File: config.mk
export PLATFORM = ihp-sg13g2
export DESIGN_NAME = pic_priority_scheduler_flat
export DESIGN_NICKNAME = d
export VERILOG_FILES = /design/src/rtl/pic_pkg.sv /design/src/rtl/pic_priority_scheduler_if.sv /design/src/rtl/pic_priority_resolver.sv /design/src/rtl/pic_priority_scheduler.sv /design/src/flat_wrapper.sv
export SDC_FILE = /design/constraint.sdc
export NUM_CORES = 1
export LEC_CHECK = 0
export BUFFER_PORTS_ARGS = -buffer_cell sg13g2_buf_2
export CAP_MARGIN = 10
export CORE_MARGIN = 20
export CORE_UTILIZATION = 45
export DETAILED_ROUTE_END_ITERATION = 8
export GPL_ROUTABILITY_DRIVEN = 0
export PLACE_DENSITY_LB_ADDON = 0.3
export REMOVE_ABC_BUFFERS = 1
export SYNTH_ARGS = -nofsm -noshare
export SYNTH_HDL_FRONTEND = slang
export SYNTH_SLANG_ARGS = --single-unit
File: constraint.sdc
create_clock -name clk -period 4.3 [get_ports clk]
set_input_delay 0.86 -clock clk [delete_from_list [all_inputs] [get_ports clk]]
set_output_delay 0.86 -clock clk [all_outputs]
set_load 0.01 [all_outputs]
File: src/rtl/pic_pkg.sv
// Shared types and constants for the 8259 interrupt-sequencing core.
package pic_pkg;

    localparam int NUM_IR     = 8;
    localparam int LVL_W      = 3;
    localparam int VEC_BASE_W = 5;

    typedef enum logic [1:0] {
        IDLE = 2'd0,
        ACK1 = 2'd1,
        GAP  = 2'd2,
        ACK2 = 2'd3
    } pic_state_t;

    // OCW2 R/SL/EOI field encodings
    localparam logic [2:0] CMD_ROT_AEOI_CLR = 3'b000;
    localparam logic [2:0] CMD_NS_EOI       = 3'b001;
    localparam logic [2:0] CMD_S_EOI        = 3'b011;
    localparam logic [2:0] CMD_ROT_AEOI_SET = 3'b100;
    localparam logic [2:0] CMD_ROT_NS       = 3'b101;
    localparam logic [2:0] CMD_SET_PRI      = 3'b110;
    localparam logic [2:0] CMD_ROT_S        = 3'b111;

    // Rank 0 is the highest priority, i.e. the level just after lowest.
    function automatic logic [LVL_W-1:0] pri_rank(input logic [LVL_W-1:0] lvl,
                                                  input logic [LVL_W-1:0] lowest);
        return lvl - lowest - 3'd1;
    endfunction

endpackage

File: src/rtl/pic_priority_scheduler_if.sv
// CPU-side interrupt acknowledge / vector bus of the 8259 core.
interface pic_priority_scheduler_if;
    import pic_pkg::*;

    logic              intaN;
    logic              intOut;
    logic [NUM_IR-1:0] dataOut;
    logic              dataOutEn;

    modport master (output intaN, input intOut, dataOut, dataOutEn);
    modport slave  (input intaN, output intOut, dataOut, dataOutEn);
endinterface

File: src/rtl/pic_priority_resolver.sv
// Combinational rotating-priority encoder: returns the highest-priority set
// bit of req, where priority starts at lowest_pri+1 and wraps.
module pic_priority_resolver
    import pic_pkg::*;
(
    input  logic [NUM_IR-1:0] req,
    input  logic [LVL_W-1:0]  lowest_pri,
    output logic              valid,
    output logic [LVL_W-1:0]  level
);
    logic [LVL_W-1:0]  start;
    logic [NUM_IR-1:0] rot;
    logic [LVL_W-1:0]  offset;

    assign start = lowest_pri + 3'd1;

    // rot[0] is the request currently holding top priority
    genvar gi;
    generate
        for (gi = 0; gi < NUM_IR; gi++) begin : g_rot
            assign rot[gi] = req[LVL_W'(gi) + start];
        end
    endgenerate

    always_comb begin
        valid  = 1'b0;
        offset = '0;
        for (int i = NUM_IR - 1; i >= 0; i--) begin
            if (rot[i]) begin
                valid  = 1'b1;
                offset = LVL_W'(i);
            end
        end
    end

    assign level = offset + start;
endmodule

File: src/rtl/pic_priority_scheduler.sv
// 8259 interrupt sequencing: IRR/ISR, priority resolution, INTA vector cycle.
// Optional macro PIC_SPURIOUS_IR7_EN: answer an unrequested INTA with the IR7 vector.
module pic_priority_scheduler
    import pic_pkg::*;
(
    input  logic                  clk,
    input  logic                  rstN,
    input  logic [NUM_IR-1:0]     ir,
    input  logic [NUM_IR-1:0]     imr,
    input  logic                  ltim,
    input  logic [VEC_BASE_W-1:0] vecBase,
    input  logic                  aeoi,
    input  logic                  initStart,
    input  logic                  ocw2Strobe,
    input  logic [7:0]            ocw2,
    pic_priority_scheduler_if.slave cpu,
    output logic [NUM_IR-1:0]     irr,
    output logic [NUM_IR-1:0]     isr
);
    pic_state_t        state_reg, state_next;
    logic [LVL_W-1:0]  ack_lvl_reg, ack_lvl_next;
    logic              ack_valid_reg, ack_valid_next;
    logic [LVL_W-1:0]  lowest_pri_reg, lowest_pri_next;
    logic              rot_aeoi_reg, rot_aeoi_next;
    logic [NUM_IR-1:0] ir_prev_reg, ir_prev_next;
    logic [NUM_IR-1:0] irr_reg, irr_next;
    logic [NUM_IR-1:0] isr_reg, isr_next;
    logic              int_reg, int_next;
    logic [7:0]        dout_reg, dout_next;
    logic              den_reg, den_next;

    logic              pend_valid, svc_valid;
    logic [LVL_W-1:0]  pend_lvl, svc_lvl;
    logic [NUM_IR-1:0] ack_set, isr_clr;
    logic              ocw2_valid;
    logic [LVL_W-1:0]  ocw_lvl;

    pic_priority_resolver u_pend (
        .req        (irr_reg & ~imr),
        .lowest_pri (lowest_pri_reg),
        .valid      (pend_valid),
        .level      (pend_lvl)
    );

    pic_priority_resolver u_svc (
        .req        (isr_reg),
        .lowest_pri (lowest_pri_reg),
        .valid      (svc_valid),
        .level      (svc_lvl)
    );

    // D4:D3 = 00 is what distinguishes an OCW2 write from ICW1/OCW3
    assign ocw2_valid = ocw2Strobe && (ocw2[4:3] == 2'b00);
    assign ocw_lvl    = ocw2[2:0];

    always_comb begin
        state_next      = state_reg;
        ack_lvl_next    = ack_lvl_reg;
        ack_valid_next  = ack_valid_reg;
        lowest_pri_next = lowest_pri_reg;
        rot_aeoi_next   = rot_aeoi_reg;
        dout_next       = dout_reg;
        den_next        = den_reg;
        ack_set         = '0;
        isr_clr         = '0;

        case (state_reg)
            IDLE: begin
                if (!cpu.intaN) begin
                    if (pend_valid) begin
                        state_next     = ACK1;
                        ack_lvl_next   = pend_lvl;
                        ack_valid_next = 1'b1;
                        ack_set        = NUM_IR'(1) << pend_lvl;
                    end
`ifdef PIC_SPURIOUS_IR7_EN
                    else begin
                        state_next     = ACK1;
                        ack_lvl_next   = 3'd7;
                        ack_valid_next = 1'b0;
                    end
`else
                    else begin
                        state_next = IDLE;
                    end
`endif
                end
            end
            ACK1: if (cpu.intaN) state_next = GAP;
            GAP: begin
                if (!cpu.intaN) begin
                    state_next = ACK2;
                    dout_next  = {vecBase, ack_lvl_reg};
                    den_next   = 1'b1;
                end
            end
            ACK2: begin
                if (cpu.intaN) begin
                    state_next = IDLE;
                    den_next   = 1'b0;
                    // a spurious cycle never set an ISR bit, so AEOI has nothing to retire
                    if (aeoi && ack_valid_reg) begin
                        isr_clr = NUM_IR'(1) << ack_lvl_reg;
                        if (rot_aeoi_reg) lowest_pri_next = ack_lvl_reg;
                    end
                end
            end
            default: state_next = IDLE;
        endcase

        if (ocw2_valid) begin
            case (ocw2[7:5])
                CMD_NS_EOI: if (svc_valid) isr_clr |= NUM_IR'(1) << svc_lvl;
                CMD_S_EOI:  isr_clr |= NUM_IR'(1) << ocw_lvl;
                CMD_ROT_NS: begin
                    if (svc_valid) begin
                        isr_clr |= NUM_IR'(1) << svc_lvl;
                        lowest_pri_next = svc_lvl;
                    end
                end
                CMD_ROT_S: begin
                    isr_clr |= NUM_IR'(1) << ocw_lvl;
                    lowest_pri_next = ocw_lvl;
                end
                CMD_SET_PRI:      lowest_pri_next = ocw_lvl;
                CMD_ROT_AEOI_SET: rot_aeoi_next = 1'b1;
                CMD_ROT_AEOI_CLR: rot_aeoi_next = 1'b0;
                default: ;
            endcase
        end

        ir_prev_next = ir;
        if (ltim) irr_next = ir & ~ack_set;
        else      irr_next = (irr_reg | (ir & ~ir_prev_reg)) & ir & ~ack_set;
        // the acknowledge set wins over any EOI clear of the same bit
        isr_next = (isr_reg & ~isr_clr) | ack_set;
        int_next = pend_valid
                && (!svc_valid || (pri_rank(pend_lvl, lowest_pri_reg) < pri_rank(svc_lvl, lowest_pri_reg)))
                && (state_reg == IDLE) && (state_next == IDLE);

        if (initStart) begin
            state_next      = IDLE;
            ack_lvl_next    = '0;
            ack_valid_next  = 1'b0;
            lowest_pri_next = 3'd7;
            rot_aeoi_next   = 1'b0;
            ir_prev_next    = '0;
            irr_next        = '0;
            isr_next        = '0;
            int_next        = 1'b0;
            dout_next       = '0;
            den_next        = 1'b0;
        end
    end

    always_ff @(posedge clk or negedge rstN) begin
        if (!rstN) begin
            state_reg      <= IDLE;
            ack_lvl_reg    <= '0;
            ack_valid_reg  <= 1'b0;
            lowest_pri_reg <= 3'd7;
            rot_aeoi_reg   <= 1'b0;
            ir_prev_reg    <= '0;
            irr_reg        <= '0;
            isr_reg        <= '0;
            int_reg        <= 1'b0;
            dout_reg       <= '0;
            den_reg        <= 1'b0;
        end else begin
            state_reg      <= state_next;
            ack_lvl_reg    <= ack_lvl_next;
            ack_valid_reg  <= ack_valid_next;
            lowest_pri_reg <= lowest_pri_next;
            rot_aeoi_reg   <= rot_aeoi_next;
            ir_prev_reg    <= ir_prev_next;
            irr_reg        <= irr_next;
            isr_reg        <= isr_next;
            int_reg        <= int_next;
            dout_reg       <= dout_next;
            den_reg        <= den_next;
        end
    end

    assign cpu.intOut    = int_reg;
    assign cpu.dataOut   = dout_reg;
    assign cpu.dataOutEn = den_reg;
    assign irr           = irr_reg;
    assign isr           = isr_reg;
endmodule

File: src/flat_wrapper.sv
// flat-port wrapper written by rule: the top's interface ports become plain ports
module pic_priority_scheduler_flat import pic_pkg::*;
  (clk, rstN, ir, imr, ltim, vecBase, aeoi, initStart, ocw2Strobe, ocw2, irr, isr, cpu_intaN, cpu_intOut, cpu_dataOut, cpu_dataOutEn);
  pic_priority_scheduler_if cpu_i ();
  input  logic clk;
  input  logic rstN;
  input  logic [NUM_IR-1:0] ir;
  input  logic [NUM_IR-1:0] imr;
  input  logic ltim;
  input  logic [VEC_BASE_W-1:0] vecBase;
  input  logic aeoi;
  input  logic initStart;
  input  logic ocw2Strobe;
  input  logic [7:0] ocw2;
  output logic [NUM_IR-1:0] irr;
  output logic [NUM_IR-1:0] isr;
  input wire logic [$bits(cpu_i.intaN)-1:0] cpu_intaN;
  output wire logic [$bits(cpu_i.intOut)-1:0] cpu_intOut;
  output wire logic [$bits(cpu_i.dataOut)-1:0] cpu_dataOut;
  output wire logic [$bits(cpu_i.dataOutEn)-1:0] cpu_dataOutEn;
  assign cpu_i.intaN = cpu_intaN;
  assign cpu_intOut = cpu_i.intOut;
  assign cpu_dataOut = cpu_i.dataOut;
  assign cpu_dataOutEn = cpu_i.dataOutEn;
  pic_priority_scheduler u_core (.clk(clk), .rstN(rstN), .ir(ir), .imr(imr), .ltim(ltim), .vecBase(vecBase), .aeoi(aeoi), .initStart(initStart), .ocw2Strobe(ocw2Strobe), .ocw2(ocw2), .cpu(cpu_i), .irr(irr), .isr(isr));
endmodule
==> results of run 1 <==
[per-layer routing]
metal   part of all wire  up-vias
Metal1                 -     1856
Metal2              0.54     1660
Metal3              0.42      126
Metal4             0.037        0
Metal5                 0        -
[worst max-delay path: cells and delay by family (launching register included)]
family	cells	cell delay [ps]
flops	1	260
xor+xnor	1	400
compound gates	4	580
mux	2	490
buf+inv	3	720
simple gates	2	320
[worst paths after layout]
check | start | endpoint | slack [ps] | cells past startpoint
setup / recovery | u_core.lowest_pri_reg[0]$_DFF_PN1_ | u_core.isr[4]$_DFF_PN0_ | 1410 | 12
hold / removal | u_core.cpu.dataOut[6]$_DFFE_PN0P_ | u_core.cpu.dataOut[6]$_DFFE_PN0P_ | 310 | 2
setup reg to reg | u_core.lowest_pri_reg[0]$_DFF_PN1_ | u_core.isr[4]$_DFF_PN0_ | 1410 | 12
hold reg to reg | u_core.cpu.dataOut[6]$_DFFE_PN0P_ | u_core.cpu.dataOut[6]$_DFFE_PN0P_ | 310 | 2
max in group asynchronous | rstN | u_core.ir_prev_reg[1]$_DFF_PN0_ | 2900 | 3
min in group asynchronous | rstN | u_core.isr[3]$_DFF_PN0_ | 850 | 1
[logic make-up after synthesis]
logic type / after synthesis
AND/OR/NAND/NOR: 222
XOR/XNOR: 14
buffers and inverters: 55
flip-flops: 44
multiplexers: 48
AO/OA/AOI/OAI: 90
[cell usage after synthesis (4+ instances only)]
cell	count
buf_2	4
nand2b_1	35
mux4_1	23
dfrbpq_1	44
nor2b_1	28
a22oi_1	10
xnor2_1	11
or2_1	9
nand3_1	14
or4_1	4
nor2_1	37
a21oi_1	29
nor3_1	14
a221oi_1	7
and2_1	13
nor4_1	5
mux2_1	24
nand2_1	45
nand4_1	7
buf_1	27
o21ai_1	38
inv_1	15
[area by class of cell]
class	instances	area, um2
Clock buffer	9	130.6
Clock inverter	4	21.77
Fill cell	886	7479
Inverter	18	107.1
Multi-Input combinational cell	374	4402
Sequential cell	44	2156
Timing Repair Buffer	95	800.2
[power by group]
part	switching, mW	internal (mW)
sequential	0.0180	0.583
combinational	0.150	0.121
clock	0.0952	0.0797
[stage by stage]
step / area, um2 / hold slack [ps]
6_report: 7617 / 305.4
5_1_grt: 7617 / 315.8
4_1_cts: 7617 / 301.6
3_5_place_dp: 7464 / 289.5
3_3_place_gp: 7464 / 282.7
2_1_floorplan: 6664 / 262.0
==> parameters.txt, run 1 <==
Parameter                              Value

Logic synthesis
  Parity-gate share of the synthesized area counting xor and xnor cells ... 0.02890
  Main combinational cell family by area after synthesis ... simple AND/OR/NAND/NOR gates
  Synthesized area ... 0.007033 mm2
  Fraction of post-synthesis cell area in the top cell type by area ... 0.3065
  Proportion of synthesized area in mux cells ... 0.1894
  Compound-gate portion of the synthesized area ... 0.1279
  Synthesized area divided by synthesized cell count ... 14.87 um2
  Fraction of the mapped netlist area in simple logic gates ... 0.2797
  Synth Register Bits ... 44
  Post-synthesis sequential area ratio ... 0.3065
  Yosys top cell by area ... dfrbpq_1
  Count of warnings emitted by yosys ... 1
  Instance count of the mapped netlist ... 473
  Most area-consuming cells after synthesis ... dfrbpq_1, mux4_1, mux2_1
  Netlist cell types ... 40
  Most instantiated flip-flop cell in the synthesis netlist ... dfrbpq_1

STA
  Worst path setup slack after routing ... between 1000 and 1500 ps
  Final setup violating endpoints ... 0
  Max-Slew Margin vs Limit ... 0.8503
  Setup repair after global routing missed its margin ... no
  Tmin final ... 2892 ps
  Number of max-fanout violations in the final report ... 0
  Total negative slack ... 0 ps
  Count of endpoints failing hold in the final timing report ... 0
  Highest clock rate ... 345.8 MHz
  Number of max-slew violations in the final report ... 0
  Clock skew after layout ... 12.07 ps
  Final period utilization ... 0.6725
  Worst-Margin Slew ... 375.3 ps

Worst setup path
  Largest fanout on the critical path ... 8
  Crit path launch type ... register
  Peak per-stage delay on the critical path ... 400 ps
  Critical Path End Type ... register
  Required time of the critical path ... 4400 ps
  CP Data Arrival Time ... 3000 ps
  Cell chain of the critical path ... buf_1 -> buf_1 -> buf_1 -> mux4_1 -> mux2_1 -> nor2_1 -> a21o_2 -> o21ai_1 -> a221oi_1 -> xor2_1 -> nand4_1 -> o21ai_1
  Slowest cell on the critical path ... xor2_1
  Most repeated library cell on the critical path ... buf_1
  Worst Setup Path Type ... reg2reg

Status
  Outcome ... complete, no violations

GRT
  Pin count of the biggest net entering global routing ... 9
  Metal4 capacity usage during global routing ... 0
  Total routing usage reported by global routing ... 0.07726
  Overflow after GRT ... 0
  GR Layer Usage Metal3 ... 0.1143
  Peak-usage layer in the global routing report ... Metal2
  Number of global-route vias before repair ... 3599
  Initial antenna violation count ... 0
  Wire length of the first global-routing pass ... 23810 um
  Global routing usage on Metal2 ... 0.2052

Clock network
  Max Root-Sink Buffers ... 2
  Post-cts resize count ... 0
  Clock insertion delay at the later pin of the skew report ... 240 ps
  Cell at the root of the clock tree ... buf_4
  Number of buffers inserted by post-CTS setup repair ... 0
  Number of H-tree levels ... 3
  Clock slew seen by the registers of the worst setup and hold paths ... 40 ps
  Clock sink count ... 44
  Number of CTS-inserted buffers ... 9
  Hold buffer count at CTS ... 0
  Clock tree from TritonCTS ... built

Floorplanning
  Overall die area ... 0.02723 mm2
  Cell row count ... 32
  Initial core utilization ... 0.4659
  Area of the core ... 0.01510 mm2
  Horizontal extent of the die ... 165.0 um
  Ports ... 62
  Tap Cells ... 0
  Die height ... 165.0 um

Finish
  Commonest non-fill, non-tap cell in the layout ... buf_2
  Non-filler instance count after layout ... 544
  Ratio of cells with drive above 1 in the final layout ... 0.1507
  Leading cell types in the layout, fill and taps excluded ... buf_2, nand2_1, dfrbpq_1
  Count of inserted antenna diode cells ... 0
  Synthesis-to-finish area growth ... 8.308%
  Total Nets Final ... 578
  Final core area utilization ... 0.5046

Job
  Number of max-cap violations ... 0

Route
  Amount of wire on Metal4 after detailed routing ... between 500 and 600 um
  DRC violation count after routing ... 0
  Count of nets left with antenna violations after detail routing ... 0
  Post-Route WL ... 15460 um
  Metal2 wire length ... ~8400 um
  First-pass iteration count of the detailed router ... 4
  Via count normalized by instance count ... 6.695
  Iteration-0 DRC Markers ... 244
  Detail-routed net length per standard cell ... 28.42 um
  Metal3 wirelength from detailed routing ... 6474 um
  Vias ... 3642

Power and ir drop
  Power after layout ... 1.046 mW
  Worst vdd rail ir drop ... 1.505 mV
  Power per unit of standard cell area ... about 140 mW/mm2
  Leakage dissipation ... 502.3 nW

Placed design
  Total of buffers placed on input and output ports ... 61
  DP Worst Slack ... about 1500 ps
  Cell total after placement ... 531
  Post-DP HPWL ... 12550 um

Worst hold path
  Worst hold-check path type ... reg2reg
(Power assumes the default switching activity.)
==> run 2: changes to the inputs <==
--- a/config.mk
+++ b/config.mk
@@ -5,6 +5,7 @@
 export SDC_FILE = /design/constraint.sdc
 export NUM_CORES = 1
 export LEC_CHECK = 0
+export ABC_AREA = 1
 export BUFFER_PORTS_ARGS = -buffer_cell sg13g2_buf_2
 export CAP_MARGIN = 10
 export CORE_MARGIN = 20
==> constraint.sdc (replaced) <==
create_clock -name clk -period 2.49 [get_ports clk]
set_input_delay 0.498 -clock clk [delete_from_list [all_inputs] [get_ports clk]]
set_output_delay 0.498 -clock clk [all_outputs]
set_load 0.01 [all_outputs]
==> run 2 against run 1 <==
Against the previous run:
- via count fell by 0.27%
- maximum frequency increased by 26%
- routed wire length down 9.5%
- register-to-register slack got worse by 1200 ps
- clock skew shrank 7.1 ps
- combinational power up 110%
- cell count is 16% higher
- count of clock-buffer cells in the layout unchanged
- worst setup slack worse by 1200 ps
- largest cell class unchanged
==> parameters.txt, run 2 <==
Parameter                              Value

Finish
  Total Nets Final ... 666
  Synthesis-to-finish area growth ... 11.10%
  Non-filler instance count after layout ... 632
  Commonest non-fill, non-tap cell in the layout ... nand2_1
  Ratio of cells with drive above 1 in the final layout ... 0.1851
  FILL cells ... 824
  Post-route cell area ... 0.007158 mm2
  Leading cell types in the layout, fill and taps excluded ... nand2_1, inv_1, buf_2
  Count of inserted antenna diode cells ... 0

STA
  Total negative slack ... 0 ps
  Clock skew after layout ... slightly below 5 ps
  Count of endpoints failing hold in the final timing report ... 0
  Tmin final ... 2291 ps
  Setup repair after global routing missed its margin ... no
  Number of max-fanout violations in the final report ... 0
  Highest clock rate ... 436.5 MHz
  Max-Slew Margin vs Limit ... 0.8644
  Final period utilization ... 0.9201
  Number of max-slew violations in the final report ... 0
  Final setup violating endpoints ... 0
  Worst-Margin Slew ... 340.0 ps

GRT
  Overflow after GRT ... 0
  Total routing usage reported by global routing ... 0.07529
  Pin count of the biggest net entering global routing ... 9
  Initial antenna violation count ... 0
  Wire length of the first global-routing pass ... 22430 um
  Number of global-route vias before repair ... 3567

Worst hold path
  Cell depth of the worst hold path ... 1
  Launch point of the worst hold path ... u_core.ir_prev_reg[3]$_DFF_PN0_
  Worst hold-check path type ... reg2reg
  Worst hold path endpoint ... u_core.irr[3]$_DFF_PN0_

Worst setup path
  Slowest cell on the critical path ... dfrbpq_1
  Cell chain of the critical path ... xnor2_1 -> buf_1 -> nand2_1 -> nand2_1 -> nand2_1 -> nand2_2 -> nand2_1 -> nand2_1 -> nand2_1 -> nand2_1 -> nand2_1 -> a21oi_2 -> buf_2 -> xnor2_1 -> nand2_2 -> nor2b_1 -> nor2b_1 -> o21ai_1 -> nand2_1 -> nand2_1 -> a21oi_2 -> nor2b_2
  Total buffers and inverters traversed by the critical path ... 2
  Crit Reg-Reg Endpoint ... u_core.isr[7]$_DFF_PN0_
  Reg-to-reg startpoint ... u_core.lowest_pri_reg[1]$_DFF_PN1_
  Cell family contributing the most delay on the critical path ... simple AND/OR/NAND/NOR gates
  Crit path launch type ... register
  CP Data Arrival Time ... 2410 ps
  Largest fanout on the critical path ... 7
  Most repeated library cell on the critical path ... nand2_1
  Critical Path End Type ... register
  Worst Setup Path Type ... reg2reg
  Depth of the worst register-to-register path ... 22
  Peak per-stage delay on the critical path ... 300 ps
  Worst reg-to-reg setup slack ... 200 ps
  Required time of the critical path ... 2610 ps

Floorplanning
  Overall die area ... 0.02549 mm2
  Initial core utilization ... 0.4773
  Tap Cells ... 0
  Horizontal extent of the die ... between 150 and 200 um
  Ports ... 62
  Die height ... about 160 um
  Area of the core ... approximately 0.013 mm2
  Cell row count ... 30

Logic synthesis
  Yosys top cell by area ... dfrbpq_1
  Most area-consuming cells after synthesis ... dfrbpq_1, nand2_1, o21ai_1
  Count leader, synth ... nand2_1
  Main combinational cell family by area after synthesis ... simple AND/OR/NAND/NOR gates
  Compound-gate portion of the synthesized area ... 0.1318
  Post-synthesis sequential area ratio ... 0.3346
  Parity-gate share of the synthesized area counting xor and xnor cells ... 0.02929
  Synthesized area divided by synthesized cell count ... roughly 12 um2
  Synthesized area ... roughly 0.0064 mm2
  Cell types with the highest counts after synthesis ... nand2_1, inv_1, o21ai_1
  Most instantiated flip-flop cell in the synthesis netlist ... dfrbpq_1
  Proportion of synthesized area in mux cells ... 0.005632
  Instance count of the mapped netlist ... 540
  Count of warnings emitted by yosys ... 1
  Netlist cell types ... 30
  Fraction of the mapped netlist area in simple logic gates ... 0.3909
  Synth Register Bits ... 44
  Fraction of post-synthesis cell area in the top cell type by area ... 0.3346

Clock network
  Number of H-tree levels ... 3
  Clock sink count ... 44
  Clock tree from TritonCTS ... built
  Hold buffer count at CTS ... 0
  Cell at the root of the clock tree ... buf_4
  Clock slew seen by the registers of the worst setup and hold paths ... 50 ps
  Number of CTS-inserted buffers ... 9
  Max Root-Sink Buffers ... 2
  Clock insertion delay at the later pin of the skew report ... around 230 ps

Placed design
  Post-DP HPWL ... 11650 um
  Cell total after placement ... 609
  Placement-stage cell area ... around 0.007 mm2
  Total of buffers placed on input and output ports ... 61

Route
  Detail-routed net length per standard cell ... 22.14 um
  Vias ... 3632
  First-pass iteration count of the detailed router ... 4
  Amount of wire on Metal4 after detailed routing ... 591 um
  Metal2 wire length ... 7581 um
  DRC violation count after routing ... 0
  Count of nets left with antenna violations after detail routing ... 0
  Post-Route WL ... 13990 um
  Via count normalized by instance count ... 5.747
  Metal3 wirelength from detailed routing ... 5801 um
  Iteration-0 DRC Markers ... around 230

Status
  Outcome ... complete, no violations

Job
  Number of max-cap violations ... 0

Power and ir drop
  Leakage dissipation ... 422.7 nW
  Power per unit of standard cell area ... 266.0 mW/mm2
  Power after layout ... 1.904 mW
  Worst vdd rail ir drop ... 6.518 mV
-- run 2: cell count changes after synthesis, moves of 13 or more --
cell	change
o21ai_1	+18
mux4_1	-23
buf_1	-16
inv_1	+50
nand2b_1	-30
mux2_1	-22
nand2_2	+13
nand2_1	+92
nand3_1	+21
-- run 2: cells by family (layout without fill, tap and decap cells) --
kind of cell | count (synthesis) | count (layout)
flip-flops | 44 | 44
AND/OR/NAND/NOR | 301 | 301
buffers and inverters | 90 | 182
XOR/XNOR | 13 | 13
AO/OA/AOI/OAI | 90 | 90
multiplexers | 2 | 2
-- run 2: area by class of cell --
type                            instances  area (um2)  share of cell area
Sequential cell                        44        2157              0.3014
Clock inverter                          4       21.77            0.003042
Clock buffer                            9       130.6             0.01825
Multi-Input combinational cell        406        3593              0.5019
Inverter                               69       386.5             0.05399
Timing Repair Buffer                  100       869.1              0.1214
-- run 2: metrics by stage --
stage          hold slack [ps]  utilization  setup slack (ps)
2_1_floorplan            233.4            -             215.2
3_3_place_gp             236.3       0.5116             149.1
3_5_place_dp             239.6       0.5116             52.46
4_1_cts                  254.7       0.5228             95.48
5_1_grt                  259.6       0.5302             3.819
6_report                 250.7       0.5302             198.8
-- run 2: routing by layer --
layer   GRT usage  vias up  part of all wire
Metal2     0.1984     1611              0.54
Metal1          -     1918                 -
Metal5          0        -            0.0014
Metal3     0.1123      101              0.41
Metal4  0.0005319        2             0.042
-- run 2: worst max path at each step --
stage | startpoint | to | slack (ps) | cells after the start
floorplan | u_core.lowest_pri_reg[0]$_DFF_PN1_ | u_core.isr[6]$_DFF_PN0_ | 220 | 17
global placement | u_core.lowest_pri_reg[0]$_DFF_PN1_ | u_core.isr[0]$_DFF_PN0_ | 150 | 22
detailed placement | imr[2] | u_core.irr[1]$_DFF_PN0_ | 50 | 20
CTS | u_core.lowest_pri_reg[1]$_DFF_PN1_ | u_core.irr[1]$_DFF_PN0_ | 100 | 15
global route | u_core.lowest_pri_reg[1]$_DFF_PN1_ | u_core.isr[0]$_DFF_PN0_ | 4 | 22
finish | u_core.lowest_pri_reg[1]$_DFF_PN1_ | u_core.isr[7]$_DFF_PN0_ | 200 | 22
-- run 2: power by group --
| part | internal (mW) | total, mW | switching (mW) |
|---|---|---|---|
| sequential | 1.01 | 1.04 | 0.0273 |
| combinational | 0.235 | 0.573 | 0.338 |
| clock | 0.138 | 0.292 | 0.154 |
| total | 1.38 | 1.90 | 0.520 |
-- run 2: what timing repair did --
item	CTS	global route
setup buffers	0	10
resized for setup	0	3
endpoints found under the setup margin	0	18
==> run 3: changes to the inputs <==
--- a/config.mk
+++ b/config.mk
@@ -6,7 +6,7 @@
 export NUM_CORES = 1
 export LEC_CHECK = 0
 export ABC_AREA = 1
-export BUFFER_PORTS_ARGS = -buffer_cell sg13g2_buf_2
+export BUFFER_PORTS_ARGS = -buffer_cell sg13g2_buf_4
 export CAP_MARGIN = 10
 export CORE_MARGIN = 20
 export CORE_UTILIZATION = 45
==> constraint.sdc (replaced) <==
create_clock -name clk -period 2.9 [get_ports clk]
set_input_delay 0.58 -clock clk [delete_from_list [all_inputs] [get_ports clk]]
set_output_delay 0.58 -clock clk [all_outputs]
set_load 0.01 [all_outputs]
==> run 3 against run 2 <==
Against the previous run:
- routed wire length is 2.2% higher
- sequential cell count stayed put
- design area is 2.4% higher
- die area stayed put
- non-clock buffer count is 17 lower
- power is 14% lower
==> parameters.txt, run 3 (synthesis results as in run 2) <==
Parameter                              Value

Worst setup path
  Depth of the worst register-to-register path ... 17
  Peak per-stage delay on the critical path ... 330 ps
  Slowest cell on the critical path ... xnor2_1
  Cell chain of the critical path ... buf_1 -> inv_2 -> buf_1 -> o21ai_1 -> o21ai_1 -> o21ai_1 -> nand2_1 -> o21ai_1 -> nand2_2 -> xnor2_1 -> nand2_1 -> o21ai_1 -> xnor2_1 -> nor2b_1 -> inv_1 -> nand2_1 -> a21oi_1
  Worst Setup Path Type ... reg2reg
  Required time of the critical path ... roughly 3000 ps
  Total number of cells along the worst setup path ... 17
  Crit path launch type ... register
  Largest fanout on the critical path ... 8
  Critical Path End Type ... register
  Most repeated library cell on the critical path ... o21ai_1
  CP Data Arrival Time ... 2740 ps
  Total buffers and inverters traversed by the critical path ... 4
  Cell family contributing the most delay on the critical path ... compound AO/OA/AOI/OAI gates

Route
  First-pass iteration count of the detailed router ... 4
  Via count normalized by instance count ... between 5 and 6
  Detail-routed net length per standard cell ... 23.25 um
  Count of nets left with antenna violations after detail routing ... 0
  Vias ... 3606
  Post-Route WL ... 14300 um
  Iteration-0 DRC Markers ... 208
  DRC violation count after routing ... 0

STA
  Worst-Margin Slew ... around 390 ps
  Max-Slew Margin vs Limit ... 0.8427
  Highest clock rate ... 379.0 MHz
  Setup repair after global routing missed its margin ... no
  Count of endpoints failing hold in the final timing report ... 0
  Total negative slack ... 0 ps
  Clock skew after layout ... 6.543 ps
  Final period utilization ... 0.9098
  Tmin final ... 2639 ps
  Number of max-fanout violations in the final report ... 0
  Number of max-slew violations in the final report ... 0
  Final setup violating endpoints ... 0

Floorplanning
  Ports ... 62
  Tap Cells ... 0
  Horizontal extent of the die ... 159.7 um
  Initial core utilization ... 0.4773
  Die height ... between 150 and 200 um
  Area of the core ... 0.01350 mm2
  Cell row count ... 30
  Overall die area ... 0.02549 mm2

GRT
  Wire length of the first global-routing pass ... 22660 um
  Overflow after GRT ... 0
  Pin count of the biggest net entering global routing ... 9
  Number of global-route vias before repair ... about 3.5k
  Initial antenna violation count ... 0
  Total routing usage reported by global routing ... 0.07672

Clock network
  Clock insertion delay at the later pin of the skew report ... 230 ps
  Hold buffer count at CTS ... 0
  Number of buffers inserted by post-CTS setup repair ... 0
  Cell at the root of the clock tree ... buf_4
  Clock sink count ... 44
  Clock slew seen by the registers of the worst setup and hold paths ... approximately 40 ps
  Number of H-tree levels ... 3
  Number of CTS-inserted buffers ... 9
  Clock tree from TritonCTS ... built
  Max Root-Sink Buffers ... 2
  Post-cts resize count ... 0

Finish
  Commonest non-fill, non-tap cell in the layout ... nand2_1
  Post-route cell area ... 0.007332 mm2
  Leading cell types in the layout, fill and taps excluded ... nand2_1, buf_4, inv_1
  Total Nets Final ... ~650
  Ratio of cells with drive above 1 in the final layout ... 0.1772
  Synthesis-to-finish area growth ... 13.80%
  FILL cells ... 820
  Count of inserted antenna diode cells ... 0

Power and ir drop
  Worst vdd rail ir drop ... between 2 and 3 mV
  Leakage dissipation ... around 420 nW
  Power per unit of standard cell area ... 222.5 mW/mm2

Placed design
  Placement-stage cell area ... 0.007180 mm2
  Post-DP HPWL ... 12070 um
  Total of buffers placed on input and output ports ... 61

Job
  Number of max-cap violations ... 0

Worst hold path
  Cell depth of the worst hold path ... 1
  Worst hold-check path type ... reg2reg

Status
  Outcome ... complete, no violations
-- run 3: cell types whose count changed in the layout (fill, tap and decap cells not counted) --
cell      delta
buf_2       -66
buf_4       +60
buf_1       -10
buf_8        -1
dfrbpq_1     +1
dfrbpq_2     -1
-- run 3: power by group --
| part | switching, mW | internal, mW |
|---|---|---|
| Sequential | 0.0241 | 0.869 |
| Combinational | 0.285 | 0.199 |
| Clock | 0.136 | 0.118 |
| Total | 0.445 | 1.19 |
-- run 3: routing by layer --
layer   vias to the layer above  wire length (um)  GRT usage  share of wire
Metal3                      131              6019     0.1152           0.42
Metal1                     1895                 -          -              -
Metal4                        0               728   0.002128          0.051
Metal2                     1580              7549     0.1996           0.53
Metal5                        -                 0          0              0
-- run 3: per-stage QoR --
stage                 util  setup WS, ps  cells  hold WS, ps  total power, mW
floorplan                -         625.2    519        233.4            1.220
global placement    0.5319         276.6    602        235.2            1.374
CTS                 0.5431         327.3    615        251.9            1.634
global route        0.5431         23.25    615        254.6            1.706
detailed placement  0.5319         240.7    602        240.3            1.379
finish              0.5431         261.4    615        248.6            1.631
-- run 3: area by class of cell --
cell class / count / area [um2] / share of cell area
Multi-Input combinational cell: 406 / 3593 / 0.4900
Sequential cell: 44 / 2156 / 0.2940
Timing Repair Buffer: 83 / 1045 / 0.1425
Inverter: 69 / 386.5 / 0.05271
Clock buffer: 9 / 130.6 / 0.01782
Clock inverter: 4 / 21.77 / 0.002970
-- run 3: final timing paths --
path / start / to / slack, ps
worst max-delay path: u_core.lowest_pri_reg[0]$_DFF_PN1_ / u_core.irr[1]$_DFF_PN0_ / 260
worst min-delay path: u_core.ir_prev_reg[2]$_DFF_PN0_ / u_core.irr[2]$_DFF_PN0_ / 250
worst max register to register: u_core.lowest_pri_reg[0]$_DFF_PN1_ / u_core.irr[1]$_DFF_PN0_ / 260
worst min register to register: u_core.ir_prev_reg[2]$_DFF_PN0_ / u_core.irr[2]$_DFF_PN0_ / 250
max in group asynchronous: rstN / u_core.irr[1]$_DFF_PN0_ / 1760
min in group asynchronous: rstN / u_core.ir_prev_reg[6]$_DFF_PN0_ / 570
